This design was run with modified .lib files in place of the original ASAP7 PDK's. Gate delays, capacitances and power were changed (see the excerpt below), so these are not the results of the original ASAP7. The PDK's .lef, .gds and wire RC files are unchanged.

**src/rtl/fpga_arith_runner.sv**
```systemverilog
// fpga_arith_runner: executes a stream of MOV/ADD/SUB/OUT/CHECK/HALT
// instructions against a small local memory, buffers OUT results in a FIFO
// and reports finished/success/timeout for the program run.
module fpga_arith_runner #(
  parameter  int MemoryElementWidth = 12,
  parameter  int NLocal             = 8,
  parameter  int NOut               = 4,
  parameter  int MaxSteps           = 1024,
  localparam int W                  = MemoryElementWidth,
  localparam int LW                 = (NLocal > 1) ? $clog2(NLocal) : 1,
  localparam int PW                 = (NOut > 1) ? $clog2(NOut) : 1,
  localparam int CW                 = $clog2(NOut + 1)
) (
  input  logic          clock,
  input  logic          reset,
  input  logic          run,
  input  logic          in_valid,
  output logic          in_ready,
  input  logic [2:0]    in_op,
  input  logic [LW-1:0] in_target,
  input  logic [W-1:0]  in_a,
  input  logic [W-1:0]  in_b,
  input  logic          in_a_local,
  input  logic          in_b_local,
  output logic          out_valid,
  output logic [W-1:0]  out_data,
  input  logic          out_ready,
  output logic [CW-1:0] out_count,
  output logic [31:0]   steps,
  output logic          finished,
  output logic          success,
  output logic          timeout
);

  typedef enum logic [1:0] {
    S_IDLE,
    S_CLEAR,
    S_EXEC,
    S_DONE
  } state_e;

  localparam logic [2:0] OP_MOV   = 3'd0;
  localparam logic [2:0] OP_ADD   = 3'd1;
  localparam logic [2:0] OP_SUB   = 3'd2;
  localparam logic [2:0] OP_OUT   = 3'd3;
  localparam logic [2:0] OP_CHECK = 3'd4;
  localparam logic [2:0] OP_HALT  = 3'd5;

  state_e          state_q, state_d;
  logic [LW-1:0]   clr_idx_q, clr_idx_d;
  logic [31:0]     steps_q, steps_d;
  logic            finished_q, finished_d;
  logic            success_q, success_d;
  logic            timeout_q, timeout_d;
  logic            fail_q, fail_d;
  logic [PW-1:0]   wr_ptr_q, wr_ptr_d;
  logic [PW-1:0]   rd_ptr_q, rd_ptr_d;
  logic [CW-1:0]   count_q, count_d;

  // Local memory is sized to the full index space so any in_target/in_a
  // index is addressable; CLEAR only zeroes the NLocal words in use.
  logic [W-1:0]    mem_q  [2**LW];
  logic [W-1:0]    fifo_q [NOut];

  logic [W-1:0]    op_a, op_b;
  logic            accept, push, pop, last_step;
  logic            mem_we;
  logic [LW-1:0]   mem_waddr;
  logic [W-1:0]    mem_wdata;

  function automatic logic [PW-1:0] ptr_inc(input logic [PW-1:0] p);
    return (p == PW'(NOut - 1)) ? '0 : p + PW'(1);
  endfunction

  // Operand fetch is combinational, so a word written on one edge is seen
  // by the instruction accepted in the very next cycle.
  assign op_a      = in_a_local ? mem_q[in_a[LW-1:0]] : in_a;
  assign op_b      = in_b_local ? mem_q[in_b[LW-1:0]] : in_b;

  assign in_ready  = (state_q == S_EXEC) && (count_q != CW'(NOut));
  assign accept    = in_valid && in_ready;
  assign push      = accept && (in_op == OP_OUT);
  assign pop       = (count_q != '0) && out_ready;
  assign last_step = (steps_q + 32'd1) == 32'(MaxSteps);

  assign out_valid = (count_q != '0);
  assign out_data  = out_valid ? fifo_q[rd_ptr_q] : '0;
  assign out_count = count_q;
  assign steps     = steps_q;
  assign finished  = finished_q;
  assign success   = success_q;
  assign timeout   = timeout_q;

  // Next-state, status and memory write-port decode for all states.
  always_comb begin
    // NOTE: every signal gets a default first so no path leaves it unassigned and infers a latch.
    state_d    = state_q;
    clr_idx_d  = clr_idx_q;
    steps_d    = steps_q;
    finished_d = finished_q;
    success_d  = success_q;
    timeout_d  = timeout_q;
    fail_d     = fail_q;
    wr_ptr_d   = wr_ptr_q;
    rd_ptr_d   = rd_ptr_q;
    count_d    = count_q;
    mem_we     = 1'b0;
    mem_waddr  = in_target;
    mem_wdata  = op_a;

    // The FIFO drains in every state; push is only possible in EXEC.
    if (push) wr_ptr_d = ptr_inc(wr_ptr_q);
    if (pop)  rd_ptr_d = ptr_inc(rd_ptr_q);
    if (push && !pop)      count_d = count_q + CW'(1);
    else if (pop && !push) count_d = count_q - CW'(1);

    unique case (state_q)
      S_IDLE, S_DONE: begin
        if (run) begin
          // A new run discards any unread output words.
          state_d    = S_CLEAR;
          clr_idx_d  = '0;
          steps_d    = '0;
          finished_d = 1'b0;
          success_d  = 1'b0;
          timeout_d  = 1'b0;
          fail_d     = 1'b0;
          wr_ptr_d   = '0;
          rd_ptr_d   = '0;
          count_d    = '0;
        end
      end
      S_CLEAR: begin
        mem_we    = 1'b1;
        mem_waddr = clr_idx_q;
        mem_wdata = '0;
        clr_idx_d = clr_idx_q + LW'(1);
        if (clr_idx_q == LW'(NLocal - 1)) state_d = S_EXEC;
      end
      S_EXEC: begin
        if (accept) begin
          steps_d = steps_q + 32'd1;
          case (in_op)
            OP_MOV: begin
              mem_we    = 1'b1;
              mem_wdata = op_a;
            end
            OP_ADD: begin
              mem_we    = 1'b1;
              mem_wdata = op_a + op_b;
            end
            OP_SUB: begin
              mem_we    = 1'b1;
              mem_wdata = op_a - op_b;
            end
            OP_OUT: ;
            OP_CHECK: begin
              if (op_a != op_b) fail_d = 1'b1;
            end
            OP_HALT: begin
              state_d    = S_DONE;
              finished_d = 1'b1;
              success_d  = !fail_q;
            end
            default: begin
              state_d    = S_DONE;
              finished_d = 1'b1;
              success_d  = 1'b0;
            end
          endcase
          // The limiting instruction still executes; only HALT escapes timeout.
          if (last_step && (in_op != OP_HALT)) begin
            state_d    = S_DONE;
            finished_d = 1'b1;
            timeout_d  = 1'b1;
            success_d  = 1'b0;
          end
        end
      end
      default: state_d = S_IDLE;
    endcase
  end

  // Control and status registers with asynchronous reset.
  always_ff @(posedge clock or posedge reset) begin
    if (reset) begin
      // NOTE: sequential state uses non-blocking assignments so every register samples pre-edge values.
      state_q    <= S_IDLE;
      clr_idx_q  <= '0;
      steps_q    <= '0;
      finished_q <= 1'b0;
      success_q  <= 1'b0;
      timeout_q  <= 1'b0;
      fail_q     <= 1'b0;
      wr_ptr_q   <= '0;
      rd_ptr_q   <= '0;
      count_q    <= '0;
    end else begin
      state_q    <= state_d;
      clr_idx_q  <= clr_idx_d;
      steps_q    <= steps_d;
      finished_q <= finished_d;
      success_q  <= success_d;
      timeout_q  <= timeout_d;
      fail_q     <= fail_d;
      wr_ptr_q   <= wr_ptr_d;
      rd_ptr_q   <= rd_ptr_d;
      count_q    <= count_d;
    end
  end

  // Local memory and FIFO storage writes.
  always_ff @(posedge clock) begin
    // NOTE: storage arrays are deliberately not reset; CLEAR zeroes local memory and out_valid masks stale FIFO words.
    if (mem_we) mem_q[mem_waddr] <= mem_wdata;
    if (push)   fifo_q[wr_ptr_q] <= op_a;
  end

endmodule

```
**config.mk**
```make
export PLATFORM = asap7
export DESIGN_NAME = fpga_arith_runner
export DESIGN_NICKNAME = d
export VERILOG_FILES = /design/src/rtl/fpga_arith_runner.sv
export SDC_FILE = /design/constraint.sdc
export NUM_CORES = 1
export LEC_CHECK = 0
export BUFFER_PORTS_ARGS = -buffer_cell BUFx2_ASAP7_75t_R
export CORE_UTILIZATION = 40
export CORNER = WC
export DETAILED_ROUTE_END_ITERATION = 12
export HOLD_SLACK_MARGIN = 5.0
export PLACE_DENSITY_LB_ADDON = 0.2
export SLEW_MARGIN = 20
export SYNTH_ARGS = -nofsm -noshare
export SYNTH_HDL_FRONTEND = slang
export SYNTH_SLANG_ARGS = --single-unit
export TNS_END_PERCENT = 10
export WC_NLDM_LIB_FILES = /design/modified/asap7sc7p5t_AO_RVT_SS_nldm_211120.lib /design/modified/asap7sc7p5t_INVBUF_RVT_SS_nldm_220122.lib /design/modified/asap7sc7p5t_OA_RVT_SS_nldm_211120.lib /design/modified/asap7sc7p5t_SIMPLE_RVT_SS_nldm_211120.lib /design/modified/asap7sc7p5t_SEQ_RVT_SS_nldm_220123.lib
```
**constraint.sdc**
```tcl
# times in ps, capacitances in fF
create_clock -name clock -period 1560 [get_ports clock]
set_input_delay 390 -clock clock [delete_from_list [all_inputs] [get_ports clock]]
set_output_delay 390 -clock clock [all_outputs]
set_load 1 [all_outputs]
```
**asap7_excerpts/config.mk**
```make
# Excerpt of asap7/config.mk
# The design's config.mk overrides what is set with ?=.
export DONT_USE_CELLS          = *x1p*_ASAP7* *xp*_ASAP7*
export DONT_USE_CELLS          += SDF* ICG*
export IO_PLACER_H             ?= M4
export IO_PLACER_V             ?= M5
export MIN_ROUTING_LAYER       ?= M2
export MIN_CLK_ROUTING_LAYER   ?= M4
export MAX_ROUTING_LAYER       ?= M7
```
**asap7_excerpts/tech.lef**
```lef
# Excerpt of asap7/lef/asap7_tech_1x_201209.lef
LAYER M2
  TYPE ROUTING ;
  DIRECTION HORIZONTAL ;
  WIDTH 0.018 ;
  PITCH 0.045 0.036 ;
END M2
LAYER M3
  TYPE ROUTING ;
  DIRECTION VERTICAL ;
  PITCH 0.036 ;
  WIDTH 0.018 ;
END M3
LAYER M4
  TYPE ROUTING ;
  DIRECTION HORIZONTAL ;
  PITCH 0.048 ;
  WIDTH 0.024 ;
END M4
LAYER M5
  TYPE ROUTING ;
  DIRECTION VERTICAL ;
  PITCH 0.048 ;
  WIDTH 0.024 ;
END M5
LAYER M6
  TYPE ROUTING ;
  DIRECTION HORIZONTAL ;
  PITCH 0.064 ;
  WIDTH 0.032 ;
END M6
LAYER M7
  TYPE ROUTING ;
  DIRECTION VERTICAL ;
  PITCH 0.064 ;
  WIDTH 0.032 ;
  TYPE ROUTING ;
  DIRECTION VERTICAL ;
END M7
# Excerpt of asap7/lef/asap7sc7p5t_28_R_1x_220121a.lef
SITE asap7sc7p5t
  CLASS CORE ;
  SIZE 0.054 BY 0.270 ;
END asap7sc7p5t
```
**asap7_excerpts/setRC.tcl**
```tcl
# Excerpt of asap7/setRC.tcl
# kohm/um and fF/um, for estimates until the routed wires are extracted.
set_layer_rc -layer M2 -resistance 4.62311E-02 -capacitance 1.84542E-01
set_layer_rc -layer M3 -resistance 3.63251E-02 -capacitance 1.53955E-01
set_layer_rc -layer M4 -resistance 2.03083E-02 -capacitance 1.89434E-01
set_layer_rc -layer M5 -resistance 1.93005E-02 -capacitance 1.71593E-01
set_layer_rc -layer M6 -resistance 1.18619E-02 -capacitance 1.76146E-01
set_layer_rc -layer M7 -resistance 1.25311E-02 -capacitance 1.47030E-01
set_wire_rc -signal -resistance 3.23151E-02 -capacitance 1.73323E-01
set_wire_rc -clock -resistance 5.13971E-02 -capacitance 1.44549E-01
```
**asap7_excerpts/modified/cells.lib**
```liberty
/* modified .lib: these are not the original PDK's values */
/* An excerpt, not the whole library; the values are the modified ones that the flow read. It holds,
   for a selection of cell families, the type with the most total area after synthesis (run 1). Some
   cells of the worst setup path after layout (run 1) are included. Some of that path's arcs have
   their delay table, with only the index points near the path's slews and loads. Where several
   tables fit an arc's edges, the slowest sets its delay; tables that set no delay on this path are
   left out. Further tables are examples, with their first few index points only. Units and nominal
   conditions, the same in each file, are given once. Other cells, attributes and tables are
   omitted. */
/* /design/modified/asap7sc7p5t_AO_RVT_SS_nldm_211120.lib (modified) */
library (asap7sc7p5t_AO_RVT_SS_nldm_211120) {
  delay_model : table_lookup;
  capacitive_load_unit (1,ff);
  leakage_power_unit : "1pW";
  time_unit : "1ps";
  voltage_unit : "1V";
  input_threshold_pct_fall : 50;
  input_threshold_pct_rise : 50;
  nom_voltage : 0.63;
  output_threshold_pct_fall : 50;
  output_threshold_pct_rise : 50;
  slew_lower_threshold_pct_fall : 10;
  slew_lower_threshold_pct_rise : 10;
  slew_upper_threshold_pct_fall : 90;
  slew_upper_threshold_pct_rise : 90;
  lu_table_template (delay_template_7x7_x1) {
    variable_1 : input_net_transition;
    variable_2 : total_output_net_capacitance;
  }
  cell (AO21x1_ASAP7_75t_R) {
    area : 0.08748;
    leakage_power () {
      value : 1053.08;
    }
    pin (Y) {
      direction : output;
      function : "(A1 * A2) + (B)";
    }
    pin (A1) {
      direction : input;
      capacitance : 0.509361;
    }
    pin (A2) {
      direction : input;
      capacitance : 0.522969;
    }
    pin (B) {
      direction : input;
      capacitance : 0.52385;
    }
  }
  cell (AOI211x1_ASAP7_75t_R) {
    area : 0.17496;
    pin (Y) {
      direction : output;
      function : "(!A1 * !B * !C) + (!A2 * !B * !C)";
      timing () {
        related_pin : "C";
        timing_sense : negative_unate;
        timing_type : combinational;
        when : "(!A1 * A2 * !B)";
        cell_rise (delay_template_7x7_x1) {
          index_1 ("20, 40, 80");
          index_2 ("2.88, 5.76, 11.52");
          values ( \
            "55.0577, 90.2591, 160.031", \
            "62.3099, 97.1636, 167.1", \
            "76.1678, 112.009, 181.606" \
          );
        }
      }
    }
    pin (A1) {
      direction : input;
      capacitance : 0.753124;
    }
    pin (A2) {
      direction : input;
      capacitance : 0.834433;
    }
    pin (B) {
      direction : input;
      capacitance : 0.811915;
    }
    pin (C) {
      direction : input;
      capacitance : 0.895365;
    }
  }
}
/* /design/modified/asap7sc7p5t_INVBUF_RVT_SS_nldm_220122.lib (modified) */
library (asap7sc7p5t_INVBUF_RVT_SS_nldm_211120) {
  lu_table_template (delay_template_7x7_x1) {
    variable_1 : input_net_transition;
    variable_2 : total_output_net_capacitance;
  }
  cell (BUFx2_ASAP7_75t_R) {
    area : 0.0729;
    leakage_power () {
      value : 1188.12;
    }
    pin (Y) {
      direction : output;
      function : "A";
    }
    pin (A) {
      direction : input;
      capacitance : 0.37481;
    }
  }
  cell (BUFx3_ASAP7_75t_R) {
    area : 0.08748;
    pin (Y) {
      direction : output;
      function : "A";
      timing () {
        related_pin : "A";
        timing_sense : positive_unate;
        timing_type : combinational;
        cell_rise (delay_template_7x7_x1) {
          index_1 ("5, 10");
          index_2 ("1.44, 2.88, 5.76");
          values ( \
            "21.1801, 24.8796, 31.4369", \
            "22.9171, 26.6008, 33.1708" \
          );
        }
      }
    }
    pin (A) {
      direction : input;
      capacitance : 0.434903;
    }
  }
  cell (INVx1_ASAP7_75t_R) {
    area : 0.04374;
    leakage_power () {
      value : 509.154;
    }
    pin (Y) {
      direction : output;
      function : "!A";
      timing () {
        related_pin : "A";
        timing_sense : negative_unate;
        timing_type : combinational;
        cell_fall (delay_template_7x7_x1) {
          index_1 ("80, 160, 320");
          index_2 ("2.88, 5.76, 11.52");
          values ( \
            "51.5125, 71.7725, 104.55", \
            "70.3081, 99.0665, 140.16", \
            "96.2832, 136.458, 194.634" \
          );
        }
      }
    }
    pin (A) {
      direction : input;
      capacitance : 0.572978;
    }
  }
}
/* /design/modified/asap7sc7p5t_OA_RVT_SS_nldm_211120.lib (modified) */
library (asap7sc7p5t_OA_RVT_SS_nldm_211120) {
  lu_table_template (delay_template_7x7_x1) {
    variable_1 : input_net_transition;
    variable_2 : total_output_net_capacitance;
  }
  power_lut_template (power_template_7x7_x1) {
    variable_1 : input_transition_time;
    variable_2 : total_output_net_capacitance;
  }
  cell (OA211x2_ASAP7_75t_R) {
    area : 0.11664;
    pin (Y) {
      direction : output;
      function : "(A1 * B * C) + (A2 * B * C)";
      timing () {
        related_pin : "A1";
        timing_sense : positive_unate;
        timing_type : combinational;
        cell_fall (delay_template_7x7_x1) {
          index_1 ("20, 40");
          index_2 ("1.44, 2.88, 5.76");
          values ( \
            "53.2706, 59.4902, 69.3208", \
            "58.0238, 64.2483, 74.145" \
          );
        }
      }
    }
    pin (A1) {
      direction : input;
      capacitance : 0.321288;
    }
    pin (A2) {
      direction : input;
      capacitance : 0.341796;
    }
    pin (B) {
      direction : input;
      capacitance : 0.259109;
    }
    pin (C) {
      direction : input;
      capacitance : 0.266361;
    }
  }
  cell (OA21x2_ASAP7_75t_R) {
    area : 0.10206;
    leakage_power () {
      value : 1197.93;
    }
    pin (Y) {
      direction : output;
      function : "(A1 * B) + (A2 * B)";
      internal_power () {
        related_pin : "B";
        when : "(!A1 * A2)";
        rise_power (power_template_7x7_x1) {
          index_1 ("5, 10, 20");
          index_2 ("1.44, 2.88");
          values ( \
            "0.139031, 0.145138", \
            "0.137085, 0.142978", \
            "0.1338, 0.139136" \
          );
        }
      }
    }
    pin (A1) {
      direction : input;
      capacitance : 0.364234;
    }
    pin (A2) {
      direction : input;
      capacitance : 0.385476;
    }
    pin (B) {
      direction : input;
      capacitance : 0.377442;
    }
  }
}
/* /design/modified/asap7sc7p5t_SIMPLE_RVT_SS_nldm_211120.lib (modified) */
library (asap7sc7p5t_SIMPLE_RVT_SS_nldm_211120) {
  lu_table_template (delay_template_7x7_x1) {
    variable_1 : input_net_transition;
    variable_2 : total_output_net_capacitance;
  }
  power_lut_template (power_template_7x7_x1) {
    variable_1 : input_transition_time;
    variable_2 : total_output_net_capacitance;
  }
  cell (AND2x2_ASAP7_75t_R) {
    area : 0.08748;
    leakage_power () {
      value : 1739.01;
    }
    pin (Y) {
      direction : output;
      function : "(A * B)";
      timing () {
        related_pin : "A";
        timing_sense : positive_unate;
        timing_type : combinational;
        cell_rise (delay_template_7x7_x1) {
          index_1 ("5, 10");
          index_2 ("1.44, 2.88, 5.76");
          values ( \
            "22.0986, 26.5297, 34.334", \
            "23.2123, 27.6411, 35.4509" \
          );
        }
      }
    }
    pin (A) {
      direction : input;
      capacitance : 0.375897;
    }
    pin (B) {
      direction : input;
      capacitance : 0.411926;
    }
  }
  cell (MAJx2_ASAP7_75t_R) {
    area : 0.13122;
    leakage_power () {
      value : 2260.15;
    }
    pin (Y) {
      direction : output;
      function : "(A * B) + (A * C) + (B * C)";
      timing () {
        related_pin : "A";
        timing_sense : positive_unate;
        timing_type : combinational;
        cell_rise (delay_template_7x7_x1) {
          index_1 ("5, 10, 20");
          index_2 ("1.44, 2.88");
          values ( \
            "31.71, 37.5995", \
            "33.2354, 39.1085", \
            "36.4325, 42.2927" \
          );
        }
      }
    }
    pin (A) {
      direction : input;
      capacitance : 0.444704;
    }
    pin (B) {
      direction : input;
      capacitance : 0.836984;
    }
    pin (C) {
      direction : input;
      capacitance : 0.706097;
    }
  }
  cell (NAND2x1_ASAP7_75t_R) {
    area : 0.08748;
    leakage_power () {
      value : 560.945;
    }
    pin (Y) {
      direction : output;
      function : "(!A) + (!B)";
      timing () {
        related_pin : "A";
        timing_sense : negative_unate;
        timing_type : combinational;
        cell_rise (delay_template_7x7_x1) {
          index_1 ("5, 10, 20");
          index_2 ("0.72, 1.44, 2.88");
          values ( \
            "10.7183, 14.1169, 20.771", \
            "11.8956, 15.3234, 22.0051", \
            "14.4288, 17.8358, 24.5176" \
          );
        }
      }
      internal_power () {
        related_pin : "B";
        rise_power (power_template_7x7_x1) {
          index_1 ("5, 10, 20");
          index_2 ("0.72, 1.44");
          values ( \
            "0.122319, 0.126145", \
            "0.117295, 0.122086", \
            "0.113394, 0.115978" \
          );
        }
      }
    }
    pin (A) {
      direction : input;
      capacitance : 0.739919;
    }
    pin (B) {
      direction : input;
      capacitance : 0.739555;
    }
  }
  cell (NOR2x1_ASAP7_75t_R) {
    area : 0.08748;
    leakage_power () {
      value : 635.689;
    }
    pin (Y) {
      direction : output;
      function : "(!A * !B)";
      timing () {
        related_pin : "A";
        timing_sense : negative_unate;
        timing_type : combinational;
        cell_rise (delay_template_7x7_x1) {
          index_1 ("5, 10");
          index_2 ("0.72, 1.44");
          values ( \
            "17.8492, 23.8013", \
            "19.9383, 25.9346" \
          );
        }
      }
    }
    pin (A) {
      direction : input;
      capacitance : 0.874391;
    }
    pin (B) {
      direction : input;
      capacitance : 0.888758;
    }
  }
  cell (OR3x1_ASAP7_75t_R) {
    area : 0.08748;
    leakage_power () {
      value : 913.322;
    }
    pin (Y) {
      direction : output;
      function : "(A) + (B) + (C)";
      timing () {
        related_pin : "A";
        timing_sense : positive_unate;
        timing_type : combinational;
        cell_rise (delay_template_7x7_x1) {
          index_1 ("5, 10, 20");
          index_2 ("0.72, 1.44");
          values ( \
            "15.4006, 19.3022", \
            "16.7968, 20.7175", \
            "19.5811, 23.481" \
          );
        }
      }
    }
    pin (A) {
      direction : input;
      capacitance : 0.42836;
    }
    pin (B) {
      direction : input;
      capacitance : 0.398504;
    }
    pin (C) {
      direction : input;
      capacitance : 0.398911;
    }
  }
  cell (TIEHIx1_ASAP7_75t_R) {
    area : 0.04374;
    leakage_power () {
      value : 0.891531;
    }
    pin (H) {
      direction : output;
      function : "1";
    }
  }
  cell (XNOR2x2_ASAP7_75t_R) {
    area : 0.16038;
    leakage_power () {
      value : 2099.17;
    }
    pin (Y) {
      direction : output;
      function : "(A * B) + (!A * !B)";
      timing () {
        related_pin : "A";
        timing_sense : positive_unate;
        timing_type : combinational;
        when : "B";
        cell_rise (delay_template_7x7_x1) {
          index_1 ("5, 10");
          index_2 ("1.44, 2.88");
          values ( \
            "26.103, 30.9203", \
            "27.1863, 32.0053" \
          );
        }
      }
    }
    pin (A) {
      direction : input;
      capacitance : 0.721753;
    }
    pin (B) {
      direction : input;
      capacitance : 0.687033;
    }
  }
}
/* /design/modified/asap7sc7p5t_SEQ_RVT_SS_nldm_220123.lib (modified) */
library (asap7sc7p5t_SEQ_RVT_SS_nldm_220123) {
  lu_table_template (delay_template_7x7) {
    variable_1 : input_net_transition;
    variable_2 : total_output_net_capacitance;
  }
  power_lut_template (passive_power_template_7x1) {
    variable_1 : input_transition_time;
  }
  cell (DFFHQNx1_ASAP7_75t_R) {
    area : 0.2916;
    leakage_power () {
      value : 2014.87;
    }
    pin (QN) {
      direction : output;
      function : "IQN";
      timing () {
        related_pin : "CLK";
        timing_sense : non_unate;
        timing_type : rising_edge;
        cell_rise (delay_template_7x7) {
          index_1 ("5, 10");
          index_2 ("0.72, 1.44");
          values ( \
            "86.8058, 96.4337", \
            "89.0826, 98.704" \
          );
        }
      }
    }
    pin (CLK) {
      direction : input;
      capacitance : 0.384109;
      internal_power () {
        when : "(!D * !QN)";
        fall_power (passive_power_template_7x1) {
          index_1 ("5, 10, 20");
          values ( \
            "0.311398, 0.309947, 0.30712" \
          );
        }
      }
    }
    pin (D) {
      direction : input;
      capacitance : 0.451264;
    }
    ff (IQN,IQNN) {
      clocked_on : "CLK";
      next_state : "!D";
    }
  }
}
```
(results with the modified .lib)
# After elaboration in Yosys (flattened, before gate mapping)
# Memories as Yosys holds them, arrays and structs flattened.
# Cells that the tools add are included.
[op_classes]
addsub = 8
n_mul = 0
div_mod_pow = 0
magnitude_cmp = 0
n_eq_ne = 22
n_shift = 0
mux = 53
bitwise = 0
reduce_logical = 24
[op_table]
columns = ["cell", "count"]
rows = [
  ["two-way mux 32 bit", 2],
  ["one-hot mux 32 bit (2 select lines)", 1],
  ["two-way mux 12 bit", 4],
  ["one-hot mux 12 bit (2 select lines)", 2],
  ["adder 32 x 1 -> 32 bit, second input constant", 1],
  ["== test 32 x 11 -> 1 bit, second input constant", 1],
  ["two-way mux 2 bit", 13],
  ["two-way mux 3 bit", 6],
  ["two-way mux 1 bit", 17],
  ["adder 12 bit", 1],
  ["inequality test 12 bit", 1],
  ["one-hot mux 1 bit (2 select lines)", 6],
  ["AND reduction 4 bit", 3],
  ["subtractor 12 bit", 1],
  ["== test 3 bit, second input constant", 3],
  ["== test 2 bit, second input constant", 4],
  ["logical AND 1 bit", 7],
  ["adder 3 x 1 -> 3 bit, second input constant", 2],
  ["== test 3 x 2 -> 1 bit, second input constant", 2],
  ["inequality test 2 x 1 -> 1 bit, second input constant", 3],
  ["inequality test 2 bit, second input constant", 3],
  ["inequality test 3 bit, second input constant", 2],
  ["one-hot mux 2 bit (3 select lines)", 1],
  ["one-hot mux 3 bit (2 select lines)", 1],
  ["16 further kinds", 20],
]
[word_totals]
ff_bits = 48
latch_bits = 0
ram_bits = 144
romBits = 0
input_bits = 37
out_inout_bits = 52
elab_cells = 119
mem_count = 2
[mem_list]
columns = ["memory", "words", "width", "rd", "rd_ports_with_merged_regs", "write_ports", "line", "text"]
rows = [
  ["mem_q", 8, 12, 2, 0, 1, "62", "logic [W-1:0] mem_q [2**LW];"],
  ["fifo_q", 4, 12, 1, 0, 1, "63", "logic [W-1:0] fifo_q [NOut];"],
]

# Depth between registers and ports, before layout
# Gate-level depths: netlist (run 1).
[logic_depth]
ltp_word = 10
depth_mapped = 19

# Worst setup path before layout (run 1)
# Ideal clock, no wire load.
[synth_path]
kind = "input-to-reg"
start = "input in_b[0]"
end = "memory mem_q[0][10] in the netlist's numbering"
setup_time_ps = 34.2
arrival_time_ps = 1061.0
path_slack_ps = 464.8
path_stages = 18
path_buffers = 4
cell_sequence = "BUFx4f BUFx3 NAND2x1 OA211x2 OR3x1 AO22x1 BUFx3 FAx1 INVx1 MAJx2 AOI211x1 AOI211x1 AO21x1 XOR2x2 AND2x2 AO221x1 OA21x2 BUFx3"
[synth_between]
elab_chain_cells = 6
[synth_lines]
columns = ["element", "line", "text"]
rows = [
  ["start: declaration", "22", "input logic [W-1:0] in_b,"],
  ["memory (8 x 12 bit)", "--", ""],
  ["two-way mux 12 bit (*)", "78", "assign op_b = in_b_local ? mem_q[in_b[LW-1:0]] : in_b;"],
  ["subtractor 12 bit / adder 12 bit (equally long branches)", "154, 150", ""],
  ["one-hot mux 12 bit (2 select lines) (*)", "143", "case (in_op)"],
  ["two-way mux 12 bit (*)", "141", "if (accept) begin"],
  ["one-hot mux 12 bit (2 select lines) (*)", "117", "unique case (state_q)"],
  ["end: declaration", "62", ""],
]
# Mark *: on every way between the ends. The rest lies on a longest branch, timed or not.

# Worst setup path after layout (run 1)
[layout_path]
start = "input in_b[1]"
end = "memory mem_q[0][11] in the netlist's numbering"
# Same word-level chain as after synthesis.

# The excerpt's cells in the synthesized netlist (run 1)
[synth_cells_by_type]
columns = ["cell", "count", "total_area_um2"]
rows = [
  ["DFFHQNx1", 144, 41.990],
  ["NAND2x1", 252, 22.045],
  ["OA21x2", 181, 18.473],
  ["BUFx2", 245, 17.860],
  ["AO21x1", 111, 9.710],
  ["OA211x2", 78, 9.098],
  ["AND2x2", 67, 5.861],
  ["INVx1", 134, 5.861],
  ["OR3x1", 46, 4.024],
  ["NOR2x1", 43, 3.762],
  ["XNOR2x2", 13, 2.085],
  ["AOI211x1", 11, 1.925],
  ["BUFx3", 22, 1.925],
  ["MAJx2", 10, 1.312],
  ["TIEHIx1", 1, 0.044],
  ["types not in the excerpt (32)", 317, 53.844],
  ["all cells", 1675, 199.819],
]

# Cell delays on the worst setup path of the routed design (run 1)
# Extracted parasitics: loads include the wires, and delays are computed at the effective capacitance, not at the whole load.
[layout_launch]
kind = "input-to-reg"
input_arrival_ps = 390.0
[layout_path_arcs]
columns = ["cell", "arc", "edge_in_out", "input_wire_delay_ps", "input_slew_ps", "fanout", "load_cap_fF", "cell_delay_ps"]
rows = [
  ["BUFx3", "A to Y", "rise to rise", 0.0, 0.1, 1, 0.93, 18.1],
  ["BUFx6f", "A to Y", "rise to rise", 0.1, 11.0, 66, 50.24, 54.9],
  ["INVx1", "A to Y", "rise to fall", 18.6, 149.2, 12, 9.94, 123.3],
  ["OA211x2", "B to Y", "fall to fall", 0.9, 158.2, 2, 1.83, 108.8],
  ["AOI211x1", "B to Y", "fall to rise", 0.2, 30.8, 2, 1.29, 39.2],
  ["AO211x2", "B to Y", "rise to rise", 0.1, 69.8, 5, 3.70, 80.8],
  ["AOI21x1", "A1 to Y", "rise to fall", 0.4, 48.4, 2, 1.34, 33.8],
  ["AO21x1", "B to Y", "fall to fall", 0.1, 36.2, 1, 0.90, 51.0],
  ["AOI221x1", "A2 to Y", "fall to rise", 0.1, 22.4, 3, 2.84, 58.3],
  ["AOI211x1", "C to Y", "rise to fall", 0.4, 98.4, 3, 2.06, 56.8],
  ["OA211x2", "A2 to Y", "fall to fall", 0.2, 88.7, 2, 1.24, 73.1],
  ["OA211x2", "A1 to Y", "fall to fall", 0.1, 23.4, 1, 0.94, 51.9],
  ["AOI211x1", "C to Y", "fall to rise", 0.1, 21.9, 8, 4.30, 72.8],
  ["OA21x2", "A1 to Y", "rise to rise", 0.6, 136.8, 1, 0.90, 61.3],
]
[layout_path_end]
arrival_time_ps = 1296.2
required_ps = 1630.5
path_slack_ps = 334.3

(results with the modified .lib)
==> results of run 1 <==
[state kept, by name (all words and copies together), names as in the netlist]
name,cells
mem_q,96
wr_ptr_q,2
finished,1
fail_q,1
success,1
fifo_q,48
out_count,3
state_q,2
rd_ptr_q,2
timeout,1
steps,32
clr_idx_q,3
[path summary, 6_finish.rpt]
check                      cells past startpoint           end  slack (ps)
min in group asynchronous                      3      steps[6]         307
min                                            1     steps[10]         103
max in group asynchronous                      3     steps[27]        1189
min reg2reg                                    1     steps[10]         103
max                                           14  mem_q[0][11]         334
max reg2reg                                    9   mem_q[6][0]         679
[kinds of logic (layout without fill, tap and decap cells)]
family                   count (synthesis)  in the layout
AO/OA/AOI/OAI                          528            528
AND/OR/NAND/NOR                        495            495
buffers and inverters                  427            279
flip-flops                             192            192
XOR/XNOR                                20             20
adder cells (fa/ha/maj)                 12             12
other                                    1             48
[layer usage]
layer / vias to the layer above / track usage [%] / wire [um]
M7: - / 0 / 0
M6: 0 / 0 / 0
M5: 0 / 2.694 / 129
M4: 94 / 2.384 / 340
M3: 639 / 17.83 / 2113
M2: 7764 / 21.99 / 1888
M1: 5251 / - / -
[power by group through the flow]
| stage | registers [W] | logic [W] | clock network, W |
|---|---|---|---|
| 2_1_floorplan | 0.000153 | 0.000315 | 0 |
| 6_report | 0.000160 | 0.000286 | 0.000112 |
| 3_5_place_dp | 0.000162 | 0.000284 | 0 |
| 4_1_cts | 0.000160 | 0.000286 | 0.000115 |
| 3_3_place_gp | 0.000162 | 0.000281 | 0 |
| 5_1_grt | 0.000163 | 0.000302 | 0.000119 |
[placed cells by master, fill, tap and decap left out, drive strengths merged, types with 6 or more instances in the layout]
master     netlist  routed
XOR2             7       7
AND2            67      67
AO221           22      22
AO222            6       6
OAI21           44      44
OR4             15      15
OR3             46      46
INV            138     148
DFFHQN         144     144
AO21           111     111
AOI211          11      11
OA211           78      78
XNOR2           13      13
AND3            29      29
BUF            289     129
OR2             22      22
MAJ             10      10
DFFASRHQN       48      48
AO211           16      16
AND4            12      12
NAND2          252     252
OA21           181     181
AOI221          10      10
AO22             8       8
AO32             9       9
TIEHI            1      48
AOI21           14      14
NOR2            43      43
[layout make-up]
type	count	area (um2)	share of cell area (%)
tap	164	4.782	2.386
multi-input combinational	1055	110.3	55.06
sequential	192	60.19	30.03
clock inverter	12	1.604	0.8003
clock buffer	20	5.759	2.874
tie	48	2.100	1.048
timing repair buffer	109	9.492	4.737
inverter	138	6.124	3.056
[metrics by stage]
stage,cell area [um2],hold WS (ps)
after global placement,191.9,99.76
after global routing,200.4,104.0
after detailed placement,192.4,102.7
after CTS,199.8,102.2
after floorplan,201.9,95.87
final,200.4,103.1
==> impl_metrics.env, run 1 <==
export IMPL_crit_required_ps=1631
export IMPL_vias=13750
export IMPL_critPathMaxFanout=66
export IMPL_rows=82
export IMPL_cp_buffers_inverters=3
export IMPL_gr_total_overflow=0
export IMPL_hold_viol=0
export IMPL_cts_resized=0
export IMPL_via_per_inst=7.910
export IMPL_report_final_slew_viol_count=0
export IMPL_p_switching_w=0.0002064
export IMPL_post_cts_setup_buffers=0
export IMPL_cts_buffers=17
export IMPL_die_area_um2=592.9
export IMPL_holdCritPathClass="reg2reg"
export IMPL_dp_cells=1702
export IMPL_die_x_um=24.35
export IMPL_synth_seq_area_share_pct=30.12
export IMPL_yosys_area_share_simple_pct=22.09
export IMPL_grt_pass1_wl_um=6740
export IMPL_synth_top_area_cell="DFFHQNx1"
export IMPL_holdBufCountCts=0
export IMPL_drtIter0Drc=318
export IMPL_synth_area_leaders="DFFHQNx1 (21%), NAND2x1 (11%), OA21x2 (9.2%)"
export IMPL_setup_slack_ps=334.3
export IMPL_pwr_share_comb_pct=51.2
export IMPL_start_kind="primary input"
export IMPL_slew_headroom_pct=28.30
export IMPL_p_total_w=0.0005585
export IMPL_dominantRegCellSynth="DFFHQNx1"
export IMPL_clkLatencyLatePin_ps=109
export IMPL_drive_gt1_share_pct=35.45
export IMPL_crit_type="in2reg"
export IMPL_core_area_um2=493.8
export IMPL_switching_share_pct=36.96
export IMPL_netlist_area_um2=199.8
export IMPL_clockRootBuffer="BUFx8"
export IMPL_synthTopCellsByCount="NAND2x1 (252), BUFx2 (245), OA21x2 (181), DFFHQNx1 (144), INVx1 (134)"
export IMPL_tritoncts="built"
export IMPL_cts_sinks=192
export IMPL_synth_comb_area_leader="compound AO/OA/AOI/OAI gates"
export IMPL_synthXorXnorAreaFrac_pct=1.605
export IMPL_cp_startpoint="in_b[1]"
export IMPL_ant_nets=0
export IMPL_r2r_start="state_q[1]"
export IMPL_synth_top_area_share_pct=21.01
export IMPL_slowest_stage="INVx1"
export IMPL_io_buffers=88
export IMPL_gp_congestion=0.5794
export IMPL_drc=0
export IMPL_syn_inst=1675
export IMPL_hp_start="steps[10]"
export IMPL_firstDrtPassIters=4
export IMPL_diodes=0
export IMPL_final_cells=1738
export IMPL_synth_fa_ha_area_share_pct=0.8610
export IMPL_setup_viol=0
export IMPL_synthToLayoutAreaGrowth_pct=0.2848
export IMPL_io_pin_count=89
export IMPL_crit_chain="BUFx3 -> BUFx6f -> INVx1 -> OA211x2 -> AOI211x1 -> AO211x2 -> AOI21x1 -> AO21x1 -> AOI221x1 -> AOI211x1 -> OA211x2 -> OA211x2 -> AOI211x1 -> OA21x2"
export IMPL_synth_distinct_cells=47
export IMPL_die_h_um=24.35
export IMPL_skew_ps=12.58
export IMPL_fillers=2459
export IMPL_ys_ff_latch=192
export IMPL_rsz0062_at_grt="no"
export IMPL_first_global_vias=11980
export IMPL_critPathTopFamily="compound AO/OA/AOI/OAI gates"
export IMPL_initial_core_util_pct=40.47
export IMPL_synth_most_common_cell="NAND2x1"
export IMPL_worst_pin_slew_ps=229.4
export IMPL_power_leakage_nw=1375
export IMPL_fmax_mhz=815.9
export IMPL_finish_utilization_pct=40.58
export IMPL_fin_crit_sh_pct=78.57
export IMPL_p_int_w=0.0003507
export IMPL_syn_area_per_cell_um2=0.1193
export IMPL_pwr_share_clk_pct=20.1
export IMPL_grt_max_degree=67
export IMPL_setup_worst_path_end_class="flop"
export IMPL_fin_nets=1600
export IMPL_clkSlewWorstSetupHoldPaths_ps=19
export IMPL_track_usage_pct=9.182
export IMPL_clk_path_buf_depth=2
export IMPL_synthArstFlopShare_pct=25.00
export IMPL_min_period_ps=1226
export IMPL_cp_slowest_stage_delay_ps=123
export IMPL_htree_levels=4
export IMPL_hpwl_um=3142
export IMPL_arrival_ps=1296
export IMPL_pre_cts_ws_ps=234.0
export IMPL_cap_violations=0
export IMPL_ir_drop_mv=0.9325
export IMPL_routed_wl_um=4473
export IMPL_ys_warn_count=1
export IMPL_routedWlPerCell_um=2.574
export IMPL_synth_compound_area_share_pct=30.67
export IMPL_run_status="finished clean"
export IMPL_seqPwrFrac_pct=28.7
export IMPL_setup_tns_final_ps=0
export IMPL_powerDensity_mw_per_mm2=2787
Power figures use the tool's default switching activity.
==> inputs of run 2 (changes only) <==
--- a/config.mk
+++ b/config.mk
@@ -5,6 +5,7 @@
 export SDC_FILE = /design/constraint.sdc
 export NUM_CORES = 1
 export LEC_CHECK = 0
+export ABC_AREA = 1
 export BUFFER_PORTS_ARGS = -buffer_cell BUFx2_ASAP7_75t_R
 export CORE_UTILIZATION = 40
 export CORNER = WC
==> constraint.sdc (replaced) <==
# times in ps, capacitances in fF
create_clock -name clock -period 1015 [get_ports clock]
set_input_delay 253.75 -clock clock [delete_from_list [all_inputs] [get_ports clock]]
set_output_delay 253.75 -clock clock [all_outputs]
set_load 1 [all_outputs]
(results with the modified .lib)
==> run 2 against run 1 <==
  * Clock power is 63% higher
  * Area after synthesis is 10% higher
  * Combinational power is 56% higher
  * Clock skew is 2.7 ps higher
  * Critical path depth is 8 lower
  * First-iteration DRC count is 26% lower
  * Register-to-register slack worse by 420 ps
  * Final area is 16% higher
  * Core utilization is 2.0 points higher
  * Cell count is 18% higher
  * Total power is 51% higher
  * Sequential power is 33% higher
==> impl_metrics.env, run 2 <==
export IMPL_run_status="finished clean"
export IMPL_routedWlPerCell_um=2.431
export IMPL_ant_nets=0
export IMPL_gp_congestion=0.5757
export IMPL_drc=0
export IMPL_synthToLayoutAreaGrowth_pct=5.053
export IMPL_crit_type="reg2out"
export IMPL_first_global_vias=13250
export IMPL_synth_most_common_cell="NAND2x1"
export IMPL_clk_path_buf_depth=2
export IMPL_hold_path_depth=1
export IMPL_hp_start="mem_q[5][3]"
export IMPL_die_h_um=25.49
export IMPL_tritoncts="built"
export IMPL_final_common_cell="NAND2x1"
export IMPL_largest_reg_flops=96
export IMPL_start_kind="flop"
export IMPL_reg2reg_setup_slack_ps=258
export IMPL_post_cts_setup_buffers=0
export IMPL_fin_crit_sh_pct=76.03
export IMPL_cpMostUsedCell="BUFx6f"
export IMPL_via_per_inst=7.195
export IMPL_drive_gt1_share_pct=25.61
export IMPL_holdBufCountCts=0
export IMPL_io_buffers=88
export IMPL_synth_area_leaders="NAND2x1 (22%), DFFHQNx1 (19%), NAND3x1 (10%)"
export IMPL_p_total_w=0.0008408
export IMPL_ir_drop_mv=1.474
export IMPL_synth_seq_area_share_pct=27.27
export IMPL_io_pin_count=89
export IMPL_synth_top_area_cell="NAND2x1"
export IMPL_hold_slack_ps=89.18
export IMPL_track_usage_pct=9.421
export IMPL_crit_chain="BUFx6f -> INVx1 -> BUFx6f -> AO21x1 -> AOI21x1 -> BUFx2"
export IMPL_drtIter0Drc=234
export IMPL_layout_common_cells="NAND2x1 (550), INVx1 (162), NAND3x1 (144), DFFHQNx1 (144), AO21x1 (116)"
export IMPL_power_leakage_nw=1528
export IMPL_hpwl_um=3534
export IMPL_ys_ff_latch=192
export IMPL_rr_endpoint="mem_q[4][0]"
export IMPL_slowest_stage="DFFASRHQNx1"
export IMPL_synth_top_area_share_pct=21.80
export IMPL_clkLatencyLatePin_ps=112
export IMPL_grt_max_degree=54
export IMPL_rows=86
export IMPL_die_area_um2=649.7
export IMPL_critPathTopFamily="buffers and inverters"
export IMPL_initial_core_util_pct=40.56
export IMPL_rsz0062_at_grt="no"
export IMPL_netlist_area_um2=220.7
export IMPL_cts_sinks=192
export IMPL_fmax_mhz=1296
export IMPL_htree_levels=4
export IMPL_clkSlewWorstSetupHoldPaths_ps=19
export IMPL_dominantRegCellSynth="DFFHQNx1"
export IMPL_cap_violations=0
export IMPL_cts_buffers=17
export IMPL_hold_viol=0
export IMPL_clockRootBuffer="BUFx8"
export IMPL_syn_area_per_cell_um2=0.1202
export IMPL_largest_register="mem_q"
export IMPL_syn_inst=1837
export IMPL_setup_tns_final_ps=0
export IMPL_arrival_ps=518
export IMPL_grt_pass1_wl_um=7513
export IMPL_cp_buffers_inverters=4
export IMPL_report_final_slew_viol_count=0
export IMPL_dp_cells=2018
export IMPL_crit_required_ps=761
export IMPL_die_x_um=25.49
export IMPL_routed_wl_um=4983
export IMPL_fin_nets=1904
export IMPL_core_area_um2=544.2
export IMPL_setup_worst_path_end_class="output port"
export IMPL_skew_ps=15.32
export IMPL_worst_pin_slew_ps=214.1
export IMPL_synthTopCellsByCount="NAND2x1 (550), INVx1 (163), DFFHQNx1 (144), NAND3x1 (144), AO21x1 (116)"
export IMPL_setup_viol=0
export IMPL_diodes=0
export IMPL_cts_resized=0
export IMPL_final_cells=2050
export IMPL_gr_total_overflow=0
export IMPL_r2r_start="state_q[1]"
export IMPL_whs_endpoint="mem_q[5][3]"
export IMPL_fillers=2764
export IMPL_vias=14750
export IMPL_holdCritPathClass="reg2reg"
export IMPL_min_period_ps=771.7
export IMPL_cp_slowest_stage_delay_ps=111
export IMPL_rr_worst_depth=11
export IMPL_synth_distinct_cells=46
export IMPL_firstDrtPassIters=4
export IMPL_powerDensity_mw_per_mm2=3626
export IMPL_synthArstFlopShare_pct=25.00
export IMPL_slew_headroom_pct=33.08
export IMPL_critPathMaxFanout=27
export IMPL_ys_warn_count=1
run 2: cell count changes after synthesis, moves of 29 or more:
cell	before	now
BUFx2	245	111
OA21x2	181	70
OA211x2	78	3
OR3x1	46	16
NAND2x2	0	55
NAND2x1	252	550
NAND3x1	2	144
INVx1	134	163
run 2: metal layers:
| layer | up-vias | track usage [%] | routed length (um) |
|---|---|---|---|
| M7 | - | 0 | 0 |
| M6 | 0 | 0 | 0 |
| M5 | 0 | 2.146 | 112 |
| M4 | 74 | 1.720 | 299 |
| M3 | 600 | 18.95 | 2413 |
| M2 | 8325 | 22.92 | 2157 |
| M1 | 5751 | - | - |
run 2: cells by family (layout without fill, tap and decap cells):
group                      count (synthesis)  after routing  share of synthesized area [%]
other                                      1             48                        0.01982
buffers and inverters                    338            332                          10.26
DFF                                      192            192                          27.27
AOI/OAI and AO/OA                        289            289                          13.60
adders and majority gates                  8              8                         0.5416
xor gates and xnor gates                  39             39                          2.860
and+or+nand+nor                          970            970                          45.45
run 2: area by class of cell:
cell class              instances  area [um2]  area share, %
repair buffers                118       10.80          4.659
multi-input cells            1306       137.9          59.45
well taps                     172       5.016          2.163
flip-flops and latches        192       60.19          25.96
inverters                     182       8.558          3.691
clock buffers                  23       6.634          2.861
clock inverters                 9      0.7290         0.3144
tie cells                      48       2.100         0.9054
run 2: worst max path at each step:
stage,start,endpoint,slack [ps],cells past startpoint
floorplan,in_a[1],mem_q[3][6],235,24
global placement,in_b[2],mem_q[6][4],159,19
detailed placement,in_b[2],mem_q[4][6],154,22
CTS,rd_ptr_q[0],out_data[2],234,6
global route,rd_ptr_q[0],out_data[2],216,6
finish,rd_ptr_q[0],out_data[2],243,6
run 2: where the power goes:
part / internal [W] / total, W / switching [W]
sequential: 0.000176 / 0.000213 / 0.0000369
combinational: 0.000200 / 0.000446 / 0.000245
clock: 0.000116 / 0.000182 / 0.0000663
run 2: worst register-to-register path: cells and delay by family, from the launching register on:
family / cells / stage delay (ps)
flip-flops: 1 / 122
buffers and inverters: 4 / 222
AO/OA/AOI/OAI: 2 / 137
AND/OR/NAND/NOR: 5 / 266
run 2: metrics by stage:
stage	util [%]	cell area (um2)	setup slack (ps)
finish	42.61	231.9	243.3
global route	42.61	231.9	216.2
CTS	42.61	231.9	233.7
detailed placement	41.26	224.5	153.9
global placement	41.26	224.5	159.0
floorplan	-	222.8	234.7
